### src/rtl/alu_sequencer.sv
// alu_sequencer: command-level controller for the ALU datapath.
// Takes one {opcode, a, b} command per handshake. Pulses store_a, store_b and
// start in that order, then waits a bounded number of cycles for alu_done.
// Returns the captured result, or a timeout error, on a valid/ready channel.
module alu_sequencer #(
   parameter int DATA_WIDTH = 8,
   parameter int TIMEOUT    = 16
) (
   input  logic                  clk,
   input  logic                  reset,
   input  logic                  cmd_valid,
   output logic                  cmd_ready,
   input  logic [1:0]            cmd_opcode,
   input  logic [DATA_WIDTH-1:0] cmd_a,
   input  logic [DATA_WIDTH-1:0] cmd_b,
   output logic [DATA_WIDTH-1:0] alu_data,
   output logic [1:0]            opcode_value,
   output logic                  store_a,
   output logic                  store_b,
   output logic                  start,
   input  logic                  alu_done,
   input  logic [DATA_WIDTH-1:0] result,
   input  logic                  overflow,
   output logic                  rsp_valid,
   input  logic                  rsp_ready,
   output logic [DATA_WIDTH-1:0] rsp_result,
   output logic                  rsp_overflow,
   output logic                  rsp_error,
   output logic                  busy,
   output logic [15:0]           op_count
);

   typedef enum logic [2:0] {
      ST_IDLE,
      ST_LOAD_A,
      ST_LOAD_B,
      ST_START,
      ST_WAIT,
      ST_RESP
   } state_t;

   localparam logic [1:0] OP_ADD = 2'b00;
   localparam logic [1:0] OP_SUB = 2'b01;

   // The wait counter only ever needs to reach TIMEOUT-1.
   localparam int             CW       = (TIMEOUT > 1) ? $clog2(TIMEOUT) : 1;
   localparam logic [CW-1:0]  CNT_LAST = CW'(TIMEOUT - 1);

   state_t                state_reg, state_next;
   logic [1:0]            opcode_reg, opcode_next;
   logic [DATA_WIDTH-1:0] a_reg, a_next;
   logic [DATA_WIDTH-1:0] b_reg, b_next;
   logic [CW-1:0]         cnt_reg, cnt_next;
   logic [DATA_WIDTH-1:0] res_reg, res_next;
   logic                  ovf_reg, ovf_next;
   logic                  err_reg, err_next;
   logic [15:0]           op_count_reg, op_count_next;

   // Next-state, captured fields and all outputs are decoded from the current state.
   always_comb begin
      state_next    = state_reg;
      opcode_next   = opcode_reg;
      a_next        = a_reg;
      b_next        = b_reg;
      cnt_next      = cnt_reg;
      res_next      = res_reg;
      ovf_next      = ovf_reg;
      err_next      = err_reg;
      op_count_next = op_count_reg;
      cmd_ready     = 1'b0;
      store_a       = 1'b0;
      store_b       = 1'b0;
      start         = 1'b0;
      alu_data      = '0;
      opcode_value  = opcode_reg;
      rsp_valid     = 1'b0;
      busy          = 1'b1;

      case (state_reg)
         ST_IDLE: begin
            cmd_ready    = 1'b1;
            busy         = 1'b0;
            opcode_value = 2'b00;
            if (cmd_valid) begin
               opcode_next = cmd_opcode;
               a_next      = cmd_a;
               b_next      = cmd_b;
               state_next  = ST_LOAD_A;
            end
         end
         ST_LOAD_A: begin
            store_a    = 1'b1;
            alu_data   = a_reg;
            state_next = ST_LOAD_B;
         end
         ST_LOAD_B: begin
            store_b    = 1'b1;
            alu_data   = b_reg;
            state_next = ST_START;
         end
         ST_START: begin
            start      = 1'b1;
            cnt_next   = '0;
            state_next = ST_WAIT;
         end
         ST_WAIT: begin
            cnt_next = cnt_reg + CW'(1);
            // A completion in the last allowed cycle still counts as success.
            if (alu_done) begin
               res_next   = result;
               ovf_next   = (opcode_reg == OP_ADD || opcode_reg == OP_SUB) ? overflow : 1'b0;
               err_next   = 1'b0;
               state_next = ST_RESP;
            end else if (cnt_reg == CNT_LAST) begin
               res_next   = '0;
               ovf_next   = 1'b0;
               err_next   = 1'b1;
               state_next = ST_RESP;
            end
         end
         ST_RESP: begin
            rsp_valid = 1'b1;
            if (rsp_ready) begin
               state_next = ST_IDLE;
               if (!err_reg) begin
                  op_count_next = op_count_reg + 16'd1;
               end
            end
         end
         default: begin
            state_next = ST_IDLE;
         end
      endcase
   end

   // State register.
   always_ff @(posedge clk) begin
      if (reset) begin
         state_reg <= ST_IDLE;
      end else begin
         state_reg <= state_next;
      end
   end

   // Command fields, wait counter, response fields and completed-op counter.
   always_ff @(posedge clk) begin
      if (reset) begin
         opcode_reg   <= '0;
         a_reg        <= '0;
         b_reg        <= '0;
         cnt_reg      <= '0;
         res_reg      <= '0;
         ovf_reg      <= 1'b0;
         err_reg      <= 1'b0;
         op_count_reg <= '0;
      end else begin
         opcode_reg   <= opcode_next;
         a_reg        <= a_next;
         b_reg        <= b_next;
         cnt_reg      <= cnt_next;
         res_reg      <= res_next;
         ovf_reg      <= ovf_next;
         err_reg      <= err_next;
         op_count_reg <= op_count_next;
      end
   end

   assign rsp_result   = res_reg;
   assign rsp_overflow = ovf_reg;
   assign rsp_error    = err_reg;
   assign op_count     = op_count_reg;

endmodule

### config.mk
export PLATFORM = asap7
export DESIGN_NAME = alu_sequencer
export DESIGN_NICKNAME = d
export VERILOG_FILES = /design/src/rtl/alu_sequencer.sv
export SDC_FILE = /design/constraint.sdc
export NUM_CORES = 1
export LEC_CHECK = 0
export BUFFER_PORTS_ARGS = -buffer_cell BUFx3_ASAP7_75t_R
export CAP_MARGIN = 20
export CELL_PAD_IN_SITES_DETAIL_PLACEMENT = 1
export CELL_PAD_IN_SITES_GLOBAL_PLACEMENT = 2
export CORE_MARGIN = 2
export CORE_UTILIZATION = 33
export CORNER = WC
export DETAILED_ROUTE_END_ITERATION = 10
export HOLD_SLACK_MARGIN = 3.0
export PLACE_DENSITY_LB_ADDON = 0.1
export SETUP_SLACK_MARGIN = 15.0
export SLEW_MARGIN = 20
export SYNTH_ARGS = -nofsm -noshare
export SYNTH_HDL_FRONTEND = slang
export SYNTH_SLANG_ARGS = --single-unit
### constraint.sdc
# times in ps, capacitances in fF
create_clock -name clk -period 600 [get_ports clk]
set_input_delay 180 -clock clk [delete_from_list [all_inputs] [get_ports clk]]
set_output_delay 180 -clock clk [all_outputs]
set_load 2 [all_outputs]
==> results by group, run 1 <==
Detailed routing
  • # DRC: 0
  • Initial DRC count: 71
  • DRT Pass-1 Iters: 4
  • Drt wl/cell: 1.96 um
  • Top layer in use: M5
  • Vias per inst: 6.13
  • M4 WL: 95 um
  • Via count: 2,435
  • Routed M3 length: 347 um
  • Routed Antenna Nets: 0
  • Total Wirelength: 778 um
  • WL M2: 298 um

Floorplanning
  • Initial core utilization: 34.6%
  • Die X: between 10 and 15 um
  • Io pins: 74
  • Core ar.: 103 um2
  • Row Count: 37
  • Die H: roughly 14 um
  • DIE AREA: 207 um2

Setup path
  • CP Cell Sequence: BUFx2 > AND3x1 > NOR2x1 > BUFx3
  • CP Launch Type: flop
  • Worst R2R Setup Slack: 145 ps
  • CP arrival: 385 ps
  • Buffers and inverters on the worst path: 2
  • Critical path's largest stage delay: around 110 ps
  • Largest delay share family, worst path: flip-flops
  • Slowest stage cell, crit path: DFFHQNx2
  • Critical path type: flop to output pin
  • Critical path required time: 420 ps
  • Setup crit end kind: output pin
  • Critical path peak fanout: 7

CTS
  • H-Tree Depth: 2
  • TritonCTS Sinks: 51
  • Clk pin slew, worst setup/hold paths: about 66 ps
  • TritonCTS buffer count: 5
  • CTS Root Cell: BUFx2
  • Maximum clock path buffer count: 2
  • Clock latency on the worst-skew pair: 84 ps
  • CTS tree: built

STA
  • Slew Limit Headroom: a little over a quarter
  • Skew final: 8.13 ps
  • Tightest Pin Transition: 236 ps
  • Final-report hold violation count: 0
  • Final Critical Period: 565 ps
  • Setup Viol. Count Final: 0
  • Fmax: 1770 MHz
  • Setup TNS Final: 0 ps
  • Pins Over Slew Limit: 0
  • RSZ-0062 raised after global routing: false
  • Final Cycle Share: 94.2%

Global route
  • GRT Resource Usage Total: approximately 4.6%
  • First-pass GRT wire length: 1230 um
  • GRT overflow: 0
  • Largest net degree at the start of global routing: 37
  • Vias in the first global route: 2,409

Logic synthesis
  • Yosys cell types: 27
  • Top FF cell, synth: DFFHQNx1
  • Synth warnings: 1
  • Average cell area after synthesis: 0.126 um2
  • FFs w/ async S/R, synth: 0%
  • Seq/Total Area, Yosys: 41.7%
  • Net Count, Synth: 314
  • Gate Count Post-Synth: roughly 280
  • Synthesized cell area: 35.6 um2
  • Yosys reg bits: 51

Place
  • RD Place Congestion: ~0.54
  • Dpl hpwl: 597 um
  • Buffers on Ports: 73

Finish
  • Share of layout cells above drive strength 1: 40.9%
  • Syn-to-layout area delta: 17.5%
  • Util after Layout: 40.6%
  • Fin nets: 355
  • Max reg flops: 16
  • N_diodes: 0

Pwr
  • Peak VDD IR: 1.04 mV
  • Pwr/cell area: roughly 3900 nW/um2
  • Leak: 0.579 uW

Run
  • Max Cap Violations: 0

Status
  • Status: completed

Hold path
  • Hold Crit Class: flop to flop
## per-layer routing
| metal | GRT usage (%) | vias up |
|---|---|---|
| M6 | 0 | 0 |
| M7 | 0 | - |
| M1 | - | 995 |
| M5 | 1.50 | 0 |
| M4 | 3.38 | 41 |
| M3 | 8.36 | 111 |
| M2 | 9.23 | 1288 |
## logic make-up (layout without fill, tap and decap cells)
logic type,count (synthesis),after routing,share of synthesized area [%]
buffers and inverters,84,125,14.2
AND/OR/NAND/NOR,83,83,21.6
AO/OA/AOI/OAI,55,55,18.2
flip-flops,51,51,41.7
XOR/XNOR,9,9,4.21
## worst reg2reg max path, stage delays in order, from the launching register on
cell,delay (ps)
DFFHQNx2,125
BUFx2,50
AND3x1,53
NAND2x2,122
OA211x2,86
## synth_stat cells (7+ instances only)
master / instances / area share [%]
AO32x1: 9 / 2.9
OR3x1: 8 / 2.0
NAND2x1: 26 / 6.4
DFFHQNx1: 51 / 42
OAI22x1: 8 / 3.3
AND2x2: 9 / 2.2
AND3x1: 11 / 2.7
INVx1: 40 / 4.9
OA211x2: 19 / 6.2
BUFx2: 39 / 8.0
OR4x1: 7 / 2.0
OR5x1: 7 / 2.3
## placed cells by master, fill, tap and decap left out
master	Yosys	layout
AND2x2	9	9
AND2x4	1	1
AND3x1	11	11
AND4x1	2	2
AO21x1	5	5
AO221x1	1	1
AO32x1	9	9
AOI21x1	4	4
BUFx2	39	9
BUFx3	3	74
DFFHQNx1	51	50
DFFHQNx2	0	1
INVx1	40	39
INVx2	1	2
INVx3	0	1
NAND2x1	26	26
NAND2x2	1	1
NOR2x1	5	5
OA211x2	19	19
OA21x2	3	3
OAI21x1	6	6
OAI22x1	8	8
OR2x2	6	5
OR2x6	0	1
OR3x1	8	7
OR3x2	0	1
OR4x1	7	7
OR5x1	7	7
XNOR2x1	4	4
XNOR2x2	5	5
## layout make-up
class / count / area [um2]
fillers: 663 / 61.2
multi-input cells: 147 / 15.8
flip-flops and latches: 51 / 14.9
repair buffers: 77 / 6.69
well taps: 74 / 2.16
inverters: 41 / 1.82
clock buffers: 6 / 0.437
clock inverters: 1 / 0.0729
## power breakdown
part,switching [uW],internal [uW]
combinational,18.9,18.9
clock,24.4,8.62
sequential,4.50,87.2
## metrics by stage
step	instance area, um2	instances	total power [uW]	setup slack, ps	hold WS [ps]
after floorplan	35.6	282	127	110	101
after global placement	41.1	388	133	63.8	99.5
after detailed placement	41.1	388	133	61.7	100
after CTS	41.7	396	164	19.6	99.3
after global routing	41.9	397	169	13.0	101
final	41.9	397	163	35.1	98.8
## what timing repair did
action,in CTS,in global routing
setup buffers,1,1
resized for setup,2,1
endpoints found under the setup margin,10,10
hold buffers,0,0
## path summary, 6_finish.rpt
check	startpoint	to	depth (start not counted)
setup / recovery	state_reg[0]	opcode_value[1]	4
hold / removal	rsp_result[6]	rsp_result[6]	2
setup reg to reg	state_reg[0]	b_reg[1]	4
hold reg to reg	rsp_result[6]	rsp_result[6]	2
Note: power is estimated with default switching activity, not from simulation.
==> inputs of run 2 (changes only) <==
Settings changed: RECOVER_POWER set to 50.
==> results by group, run 2 (synthesis results as in run 1) <==
Finish
  • Fin nets: 355 (unchanged)
  • Syn-to-layout area delta: 16.6% (was 17.5%)
  • N_diodes: 0 (unchanged)
  • Commonest non-fill, non-tap cells in the layout: BUFx3 (53), DFFHQNx1 (50), INVx1 (40) (was BUFx3 (74), DFFHQNx1 (50), INVx1 (39))
  • Commonest non-fill, non-tap cell in the layout: BUFx3 (unchanged)
  • Final Instance Area: 41.6 um2 (was 41.9 um2)
  • Share of layout cells above drive strength 1: 40.6% (was 40.9%)
  • Max reg flops: 16 (unchanged)

STA
  • Setup Viol. Count Final: 0 (unchanged)
  • Final Critical Period: 565 ps (about the same)
  • Final hold slack: 98.3 ps (was 98.8 ps)
  • Final Cycle Share: 94.2% (about the same)
  • Pins Over Slew Limit: 0 (unchanged)
  • Skew final: 8.13 ps (about the same)
  • Tightest Pin Transition: 236 ps (unchanged)
  • RSZ-0062 raised after global routing: false (unchanged)
  • Setup TNS Final: 0 ps (unchanged)
  • Slew Limit Headroom: 26.3% (unchanged)
  • Final-report hold violation count: 0 (unchanged)
  • Fmax: 1770 MHz (about the same)

Setup path
  • Setup crit end kind: output pin (unchanged)
  • Critical path type: flop to output pin (unchanged)
  • CP arrival: 385 ps (about the same)
  • Critical path peak fanout: 7 (unchanged)
  • Critical path required time: 420 ps (about the same)
  • CP Launch Type: flop (unchanged)
  • Worst r2r src: state_reg[0] (unchanged)
  • CP startpoint: state_reg[0] (unchanged)

Pwr
  • Clk pwr share: 20.3% (was 20.2%)
  • Logic pwr share: 23.4% (was 23.5%)
  • Peak VDD IR: 1.09 mV (was 1.04 mV)
  • Switch Pwr: 47.8 uW (about the same)
  • P_int: 115 uW (about the same)
  • Pwr/cell area: 3920 nW/um2 (was 3890 nW/um2)
  • Sw Share: 29.3% (about the same)
  • Flop pwr share: 56.4% (was 56.3%)
  • Leak: 0.557 uW (was 0.579 uW)

Place
  • Dpl hpwl: 597 um (unchanged)
  • RD Place Congestion: 0.542 (unchanged)
  • Dpl cell area: 41.1 um2 (unchanged)
  • Buffers on Ports: 73 (unchanged)

Floorplanning
  • Row Count: 37 (unchanged)
  • Die X: 14.4 um (unchanged)
  • DIE AREA: 207 um2 (unchanged)
  • Initial core utilization: 34.6% (unchanged)
  • Io pins: 74 (unchanged)
  • Core ar.: 103 um2 (unchanged)
  • Die H: 14.4 um (unchanged)

Global route
  • GRT overflow: 0 (unchanged)
  • M4 usage: 3.38% (unchanged)
  • Vias in the first global route: 2,409 (unchanged)
  • GRT Resource Usage Total: 4.55% (unchanged)
  • M2 Use GR: 9.23% (unchanged)
  • Largest net degree at the start of global routing: 37 (unchanged)
  • First-pass GRT wire length: 1230 um (unchanged)
  • M3 global-route usage: 8.36% (unchanged)
  • Gr busiest metal: M2 (unchanged)

CTS
  • Clock latency on the worst-skew pair: 84 ps (about the same)
  • CTS Root Cell: BUFx2 (unchanged)
  • CTS Hold Bufs: 0 (unchanged)
  • Clk pin slew, worst setup/hold paths: 66 ps (about the same)
  • CTS tree: built (unchanged)
  • H-Tree Depth: 2 (unchanged)
  • Maximum clock path buffer count: 2 (unchanged)
  • TritonCTS buffer count: 5 (unchanged)
  • TritonCTS Sinks: 51 (unchanged)

Detailed routing
  • # DRC: 0 (unchanged)
  • Via count: 2,431 (was 2,435)
  • Initial DRC count: 71 (unchanged)
  • DRT Pass-1 Iters: 4 (unchanged)
  • Vias per inst: 6.12 (was 6.13)
  • Routed Antenna Nets: 0 (unchanged)
  • Total Wirelength: 778 um (unchanged)
  • Drt wl/cell: 1.96 um (unchanged)

Hold path
  • Hold_sp: rsp_result[6] (unchanged)
  • Hold Crit Class: flop to flop (unchanged)

Run
  • Max Cap Violations: 0 (unchanged)

Status
  • Status: completed (unchanged)
[run 2: path summary, 6_finish.rpt]
check / endpoint / slack (ps) / cells after the start
worst min register to register: rsp_result[6] / 98 / 2
worst min-delay path: rsp_result[6] / 98 / 2
worst max-delay path: opcode_value[1] / 35 / 4
worst max register to register: b_reg[1] / 145 / 4
[run 2: area by class of cell]
type	instances	area, um2
flip-flops and latches	51	14.9
clock inverters	1	0.0729
inverters	41	1.81
fillers	675	61.5
multi-input cells	147	15.8
clock buffers	6	0.437
well taps	74	2.16
repair buffers	77	6.39
[run 2: per-layer routing]
| layer | wire, um | part of all wire [%] | vias up |
|---|---|---|---|
| M7 | 0 | 0 | - |
| M6 | 0 | 0 | 0 |
| M5 | 32 | 4.1 | 0 |
| M4 | 93 | 12 | 41 |
| M3 | 350 | 45 | 111 |
| M2 | 301 | 39 | 1284 |
| M1 | - | - | 995 |
[run 2: timing repair]
action                                  in CTS  in global routing
gates resized for setup                      2                  1
setup buffers                                1                  1
endpoints found under the setup margin      10                 10
gates cloned                                 0                  0
[run 2: worst max-delay path, stage by stage, from the launching register on]
cell and delay (ps):
DFFHQNx2 115, BUFx2 46, AND3x1 74, NOR2x1 29, BUFx3 36
[run 2: through the flow]
stage / util (%) / worst slack [ps] / total power (uW) / cells
2_1_floorplan: - / 110 / 127 / 282
3_3_place_gp: 39.9 / 63.8 / 133 / 388
3_5_place_dp: 39.9 / 61.7 / 133 / 388
4_1_cts: 40.5 / 19.6 / 164 / 396
5_1_grt: 40.3 / 13.0 / 169 / 397
6_report: 40.3 / 35.1 / 163 / 397
[run 2: power by group through the flow]
stage	registers (uW)	clock network, uW	logic (uW)
floorplan	94.7	0	32.2
global placement	95.7	0	37.2
detailed placement	95.6	0	37.2
CTS	92.1	34.2	38.1
global route	92.3	35.8	40.7
finish	91.8	33.0	38.1
==> inputs of run 3 (changes only) <==
Settings changed: MAX_ROUTING_LAYER set to M5, PLACE_DENSITY_LB_ADDON 0.1 to 0.3.
==> results by group, run 3 (synthesis results as in run 1) <==
Status
  • Status: finished with violations (was completed)
  • Failing checks: max-slew violations

Finish
  • Commonest non-fill, non-tap cell in the layout: BUFx3 (unchanged)
  • Final Instance Area: 41.7 um2 (was 41.6 um2)
  • Syn-to-layout area delta: 17.1% (was 16.6%)
  • Max reg flops: 16 (unchanged)
  • N_diodes: 0 (unchanged)
  • Util after Layout: 40.5% (was 40.3%)
  • Fin nets: 356 (was 355)
  • Share of layout cells above drive strength 1: 40.3% (was 40.6%)
  • Commonest non-fill, non-tap cells in the layout: BUFx3 (55), DFFHQNx1 (51), INVx1 (40) (was BUFx3 (53), DFFHQNx1 (50), INVx1 (40))

Place
  • Dpl hpwl: 601 um (was 597 um)
  • Dpl cell area: 41.2 um2 (was 41.1 um2)
  • Buffers on Ports: 73 (unchanged)
  • RD Place Congestion: 0.570 (was 0.542)

CTS
  • Clock latency on the worst-skew pair: 87 ps (was 84 ps)
  • TritonCTS buffer count: 5 (unchanged)
  • Maximum clock path buffer count: 2 (unchanged)
  • TritonCTS Sinks: 51 (unchanged)
  • Clk pin slew, worst setup/hold paths: 67 ps (was 66 ps)
  • CTS Root Cell: BUFx2 (unchanged)
  • CTS tree: built (unchanged)
  • H-Tree Depth: 2 (unchanged)
  • CTS Hold Bufs: 0 (unchanged)

STA
  • Final Critical Period: 559 ps (was 565 ps)
  • Tightest Pin Transition: 453 ps (was 236 ps)
  • Slew Limit Headroom: -41.5% (was 26.3%)
  • Pins Over Slew Limit: 36 (was 0)
  • Final Cycle Share: 93.1% (was 94.2%)
  • Final hold slack: 98.6 ps (was 98.3 ps)
  • Final-report hold violation count: 0 (unchanged)
  • Skew final: 8.67 ps (was 8.13 ps)
  • RSZ-0062 raised after global routing: false (unchanged)
  • Setup TNS Final: 0 ps (unchanged)
  • Setup Viol. Count Final: 0 (unchanged)
  • Fmax: 1790 MHz (was 1770 MHz)

Setup path
  • Worst R2R Path Depth: 4 (unchanged)
  • Setup crit end kind: output pin (unchanged)
  • CP arrival: 379 ps (was 385 ps)
  • Crit Reg-Reg Endpoint: a_reg[3] (was b_reg[1])
  • CP Launch Type: flop (unchanged)
  • Buffers and inverters on the worst path: 1 (was 2)
  • CP Cell Sequence: OR3x2 > OAI22x1 > BUFx3 (was BUFx2 > AND3x1 > NOR2x1 > BUFx3)
  • Worst R2R Setup Slack: 59 ps (was 145 ps)
  • Critical path peak fanout: 9 (was 7)
  • CP startpoint: state_reg[0] (unchanged)
  • Worst r2r src: state_reg[1] (was state_reg[0])
  • Critical path's largest stage delay: 120 ps (was 115 ps)
  • Slowest stage cell, crit path: DFFHQNx1 (was DFFHQNx2)
  • Critical path type: flop to output pin (unchanged)
  • Largest delay share family, worst path: flip-flops (unchanged)
  • Critical path required time: 420 ps (about the same)

Hold path
  • Hold depth: 2 (unchanged)
  • WHS Endpoint: rsp_result[5] (was rsp_result[6])
  • Hold_sp: rsp_result[5] (was rsp_result[6])
  • Hold Crit Class: flop to flop (unchanged)

Detailed routing
  • Vias per inst: 6.14 (was 6.12)
  • # DRC: 0 (unchanged)
  • Total Wirelength: 786 um (was 778 um)
  • Via count: 2,450 (was 2,431)
  • Routed Antenna Nets: 0 (unchanged)
  • Drt wl/cell: 1.97 um (was 1.96 um)
  • Initial DRC count: 38 (was 71)
  • DRT Pass-1 Iters: 4 (unchanged)

Run
  • Max Cap Violations: 0 (unchanged)

Floorplanning
  • Row Count: 37 (unchanged)
  • Die X: 14.4 um (unchanged)
  • Core ar.: 103 um2 (unchanged)
  • Die H: 14.4 um (unchanged)
  • Io pins: 74 (unchanged)
  • Initial core utilization: 34.6% (unchanged)
  • DIE AREA: 207 um2 (unchanged)

Global route
  • M3 global-route usage: 7.73% (was 8.36%)
  • M2 Use GR: 8.81% (was 9.23%)
  • GRT overflow: 0 (unchanged)
  • First-pass GRT wire length: 1220 um (was 1230 um)
  • Vias in the first global route: 2,426 (was 2,409)
  • Largest net degree at the start of global routing: 37 (unchanged)
  • GRT Resource Usage Total: 5.96% (was 4.55%)
  • Gr busiest metal: M2 (unchanged)
  • M4 usage: 4.24% (was 3.38%)

Pwr
  • Peak VDD IR: 1.04 mV (was 1.09 mV)
  • Leak: 0.562 uW (was 0.557 uW)
  • Pwr/cell area: 4020 nW/um2 (was 3920 nW/um2)
  • Final Total Pwr: 168 uW (was 163 uW)
[run 3: routing by layer]
layer	routed length, um	share of wire, %
M2	295	38
M3	323	41
M4	118	15
M5	48	6.1
M6	0	0
M7	0	0
[run 3: power by group]
part | leakage [uW] | total, uW | internal [uW] | switching, uW
combinational | 0.419 | 39.0 | 19.9 | 18.8
sequential | 0.134 | 91.7 | 87.1 | 4.49
clock | 0.00943 | 37.2 | 12.7 | 24.5
total | 0.562 | 168 | 120 | 47.7
[run 3: final cells by class]
type / instances / area (um2)
Clock buffer: 8 / 0.671
Fill cell: 660 / 61.3
Inverter: 41 / 1.81
Multi-Input combinational cell: 147 / 15.7
Sequential cell: 51 / 14.9
Tap cell: 74 / 2.16
Timing Repair Buffer: 78 / 6.49
[run 3: through the flow]
step / std cells / worst slack [ps]
finish: 399 / 41.3
global route: 399 / 17.2
CTS: 399 / 19.5
detailed placement: 389 / 62.2
global placement: 389 / 64.6
floorplan: 282 / 110
[run 3: how the worst max path moves through the flow]
| stage | depth (start not counted) | slack, ps | endpoint |
|---|---|---|---|
| 3_5_place_dp | 6 | 62 | op_count[12] |
| 6_report | 3 | 41 | alu_data[2] |
| 2_1_floorplan | 6 | 110 | op_count[12] |
| 3_3_place_gp | 6 | 65 | op_count[12] |
| 4_1_cts | 5 | 20 | store_b |
| 5_1_grt | 3 | 17 | alu_data[0] |
[run 3: repair_timing]
| item | in CTS | in global routing |
|---|---|---|
| cloned | 0 | 0 |
| setup buffers | 2 | 0 |
| pin swaps | 0 | 0 |
| gates resized for setup | 1 | 1 |
| endpoints found under the setup margin | 10 | 9 |
[run 3: worst register-to-register path, stage delays in order (launching register included)]
cell and delay (ps):
DFFHQNx1 100, BUFx2 49, AND3x1 49, NAND2x1 213
OA211x2 108
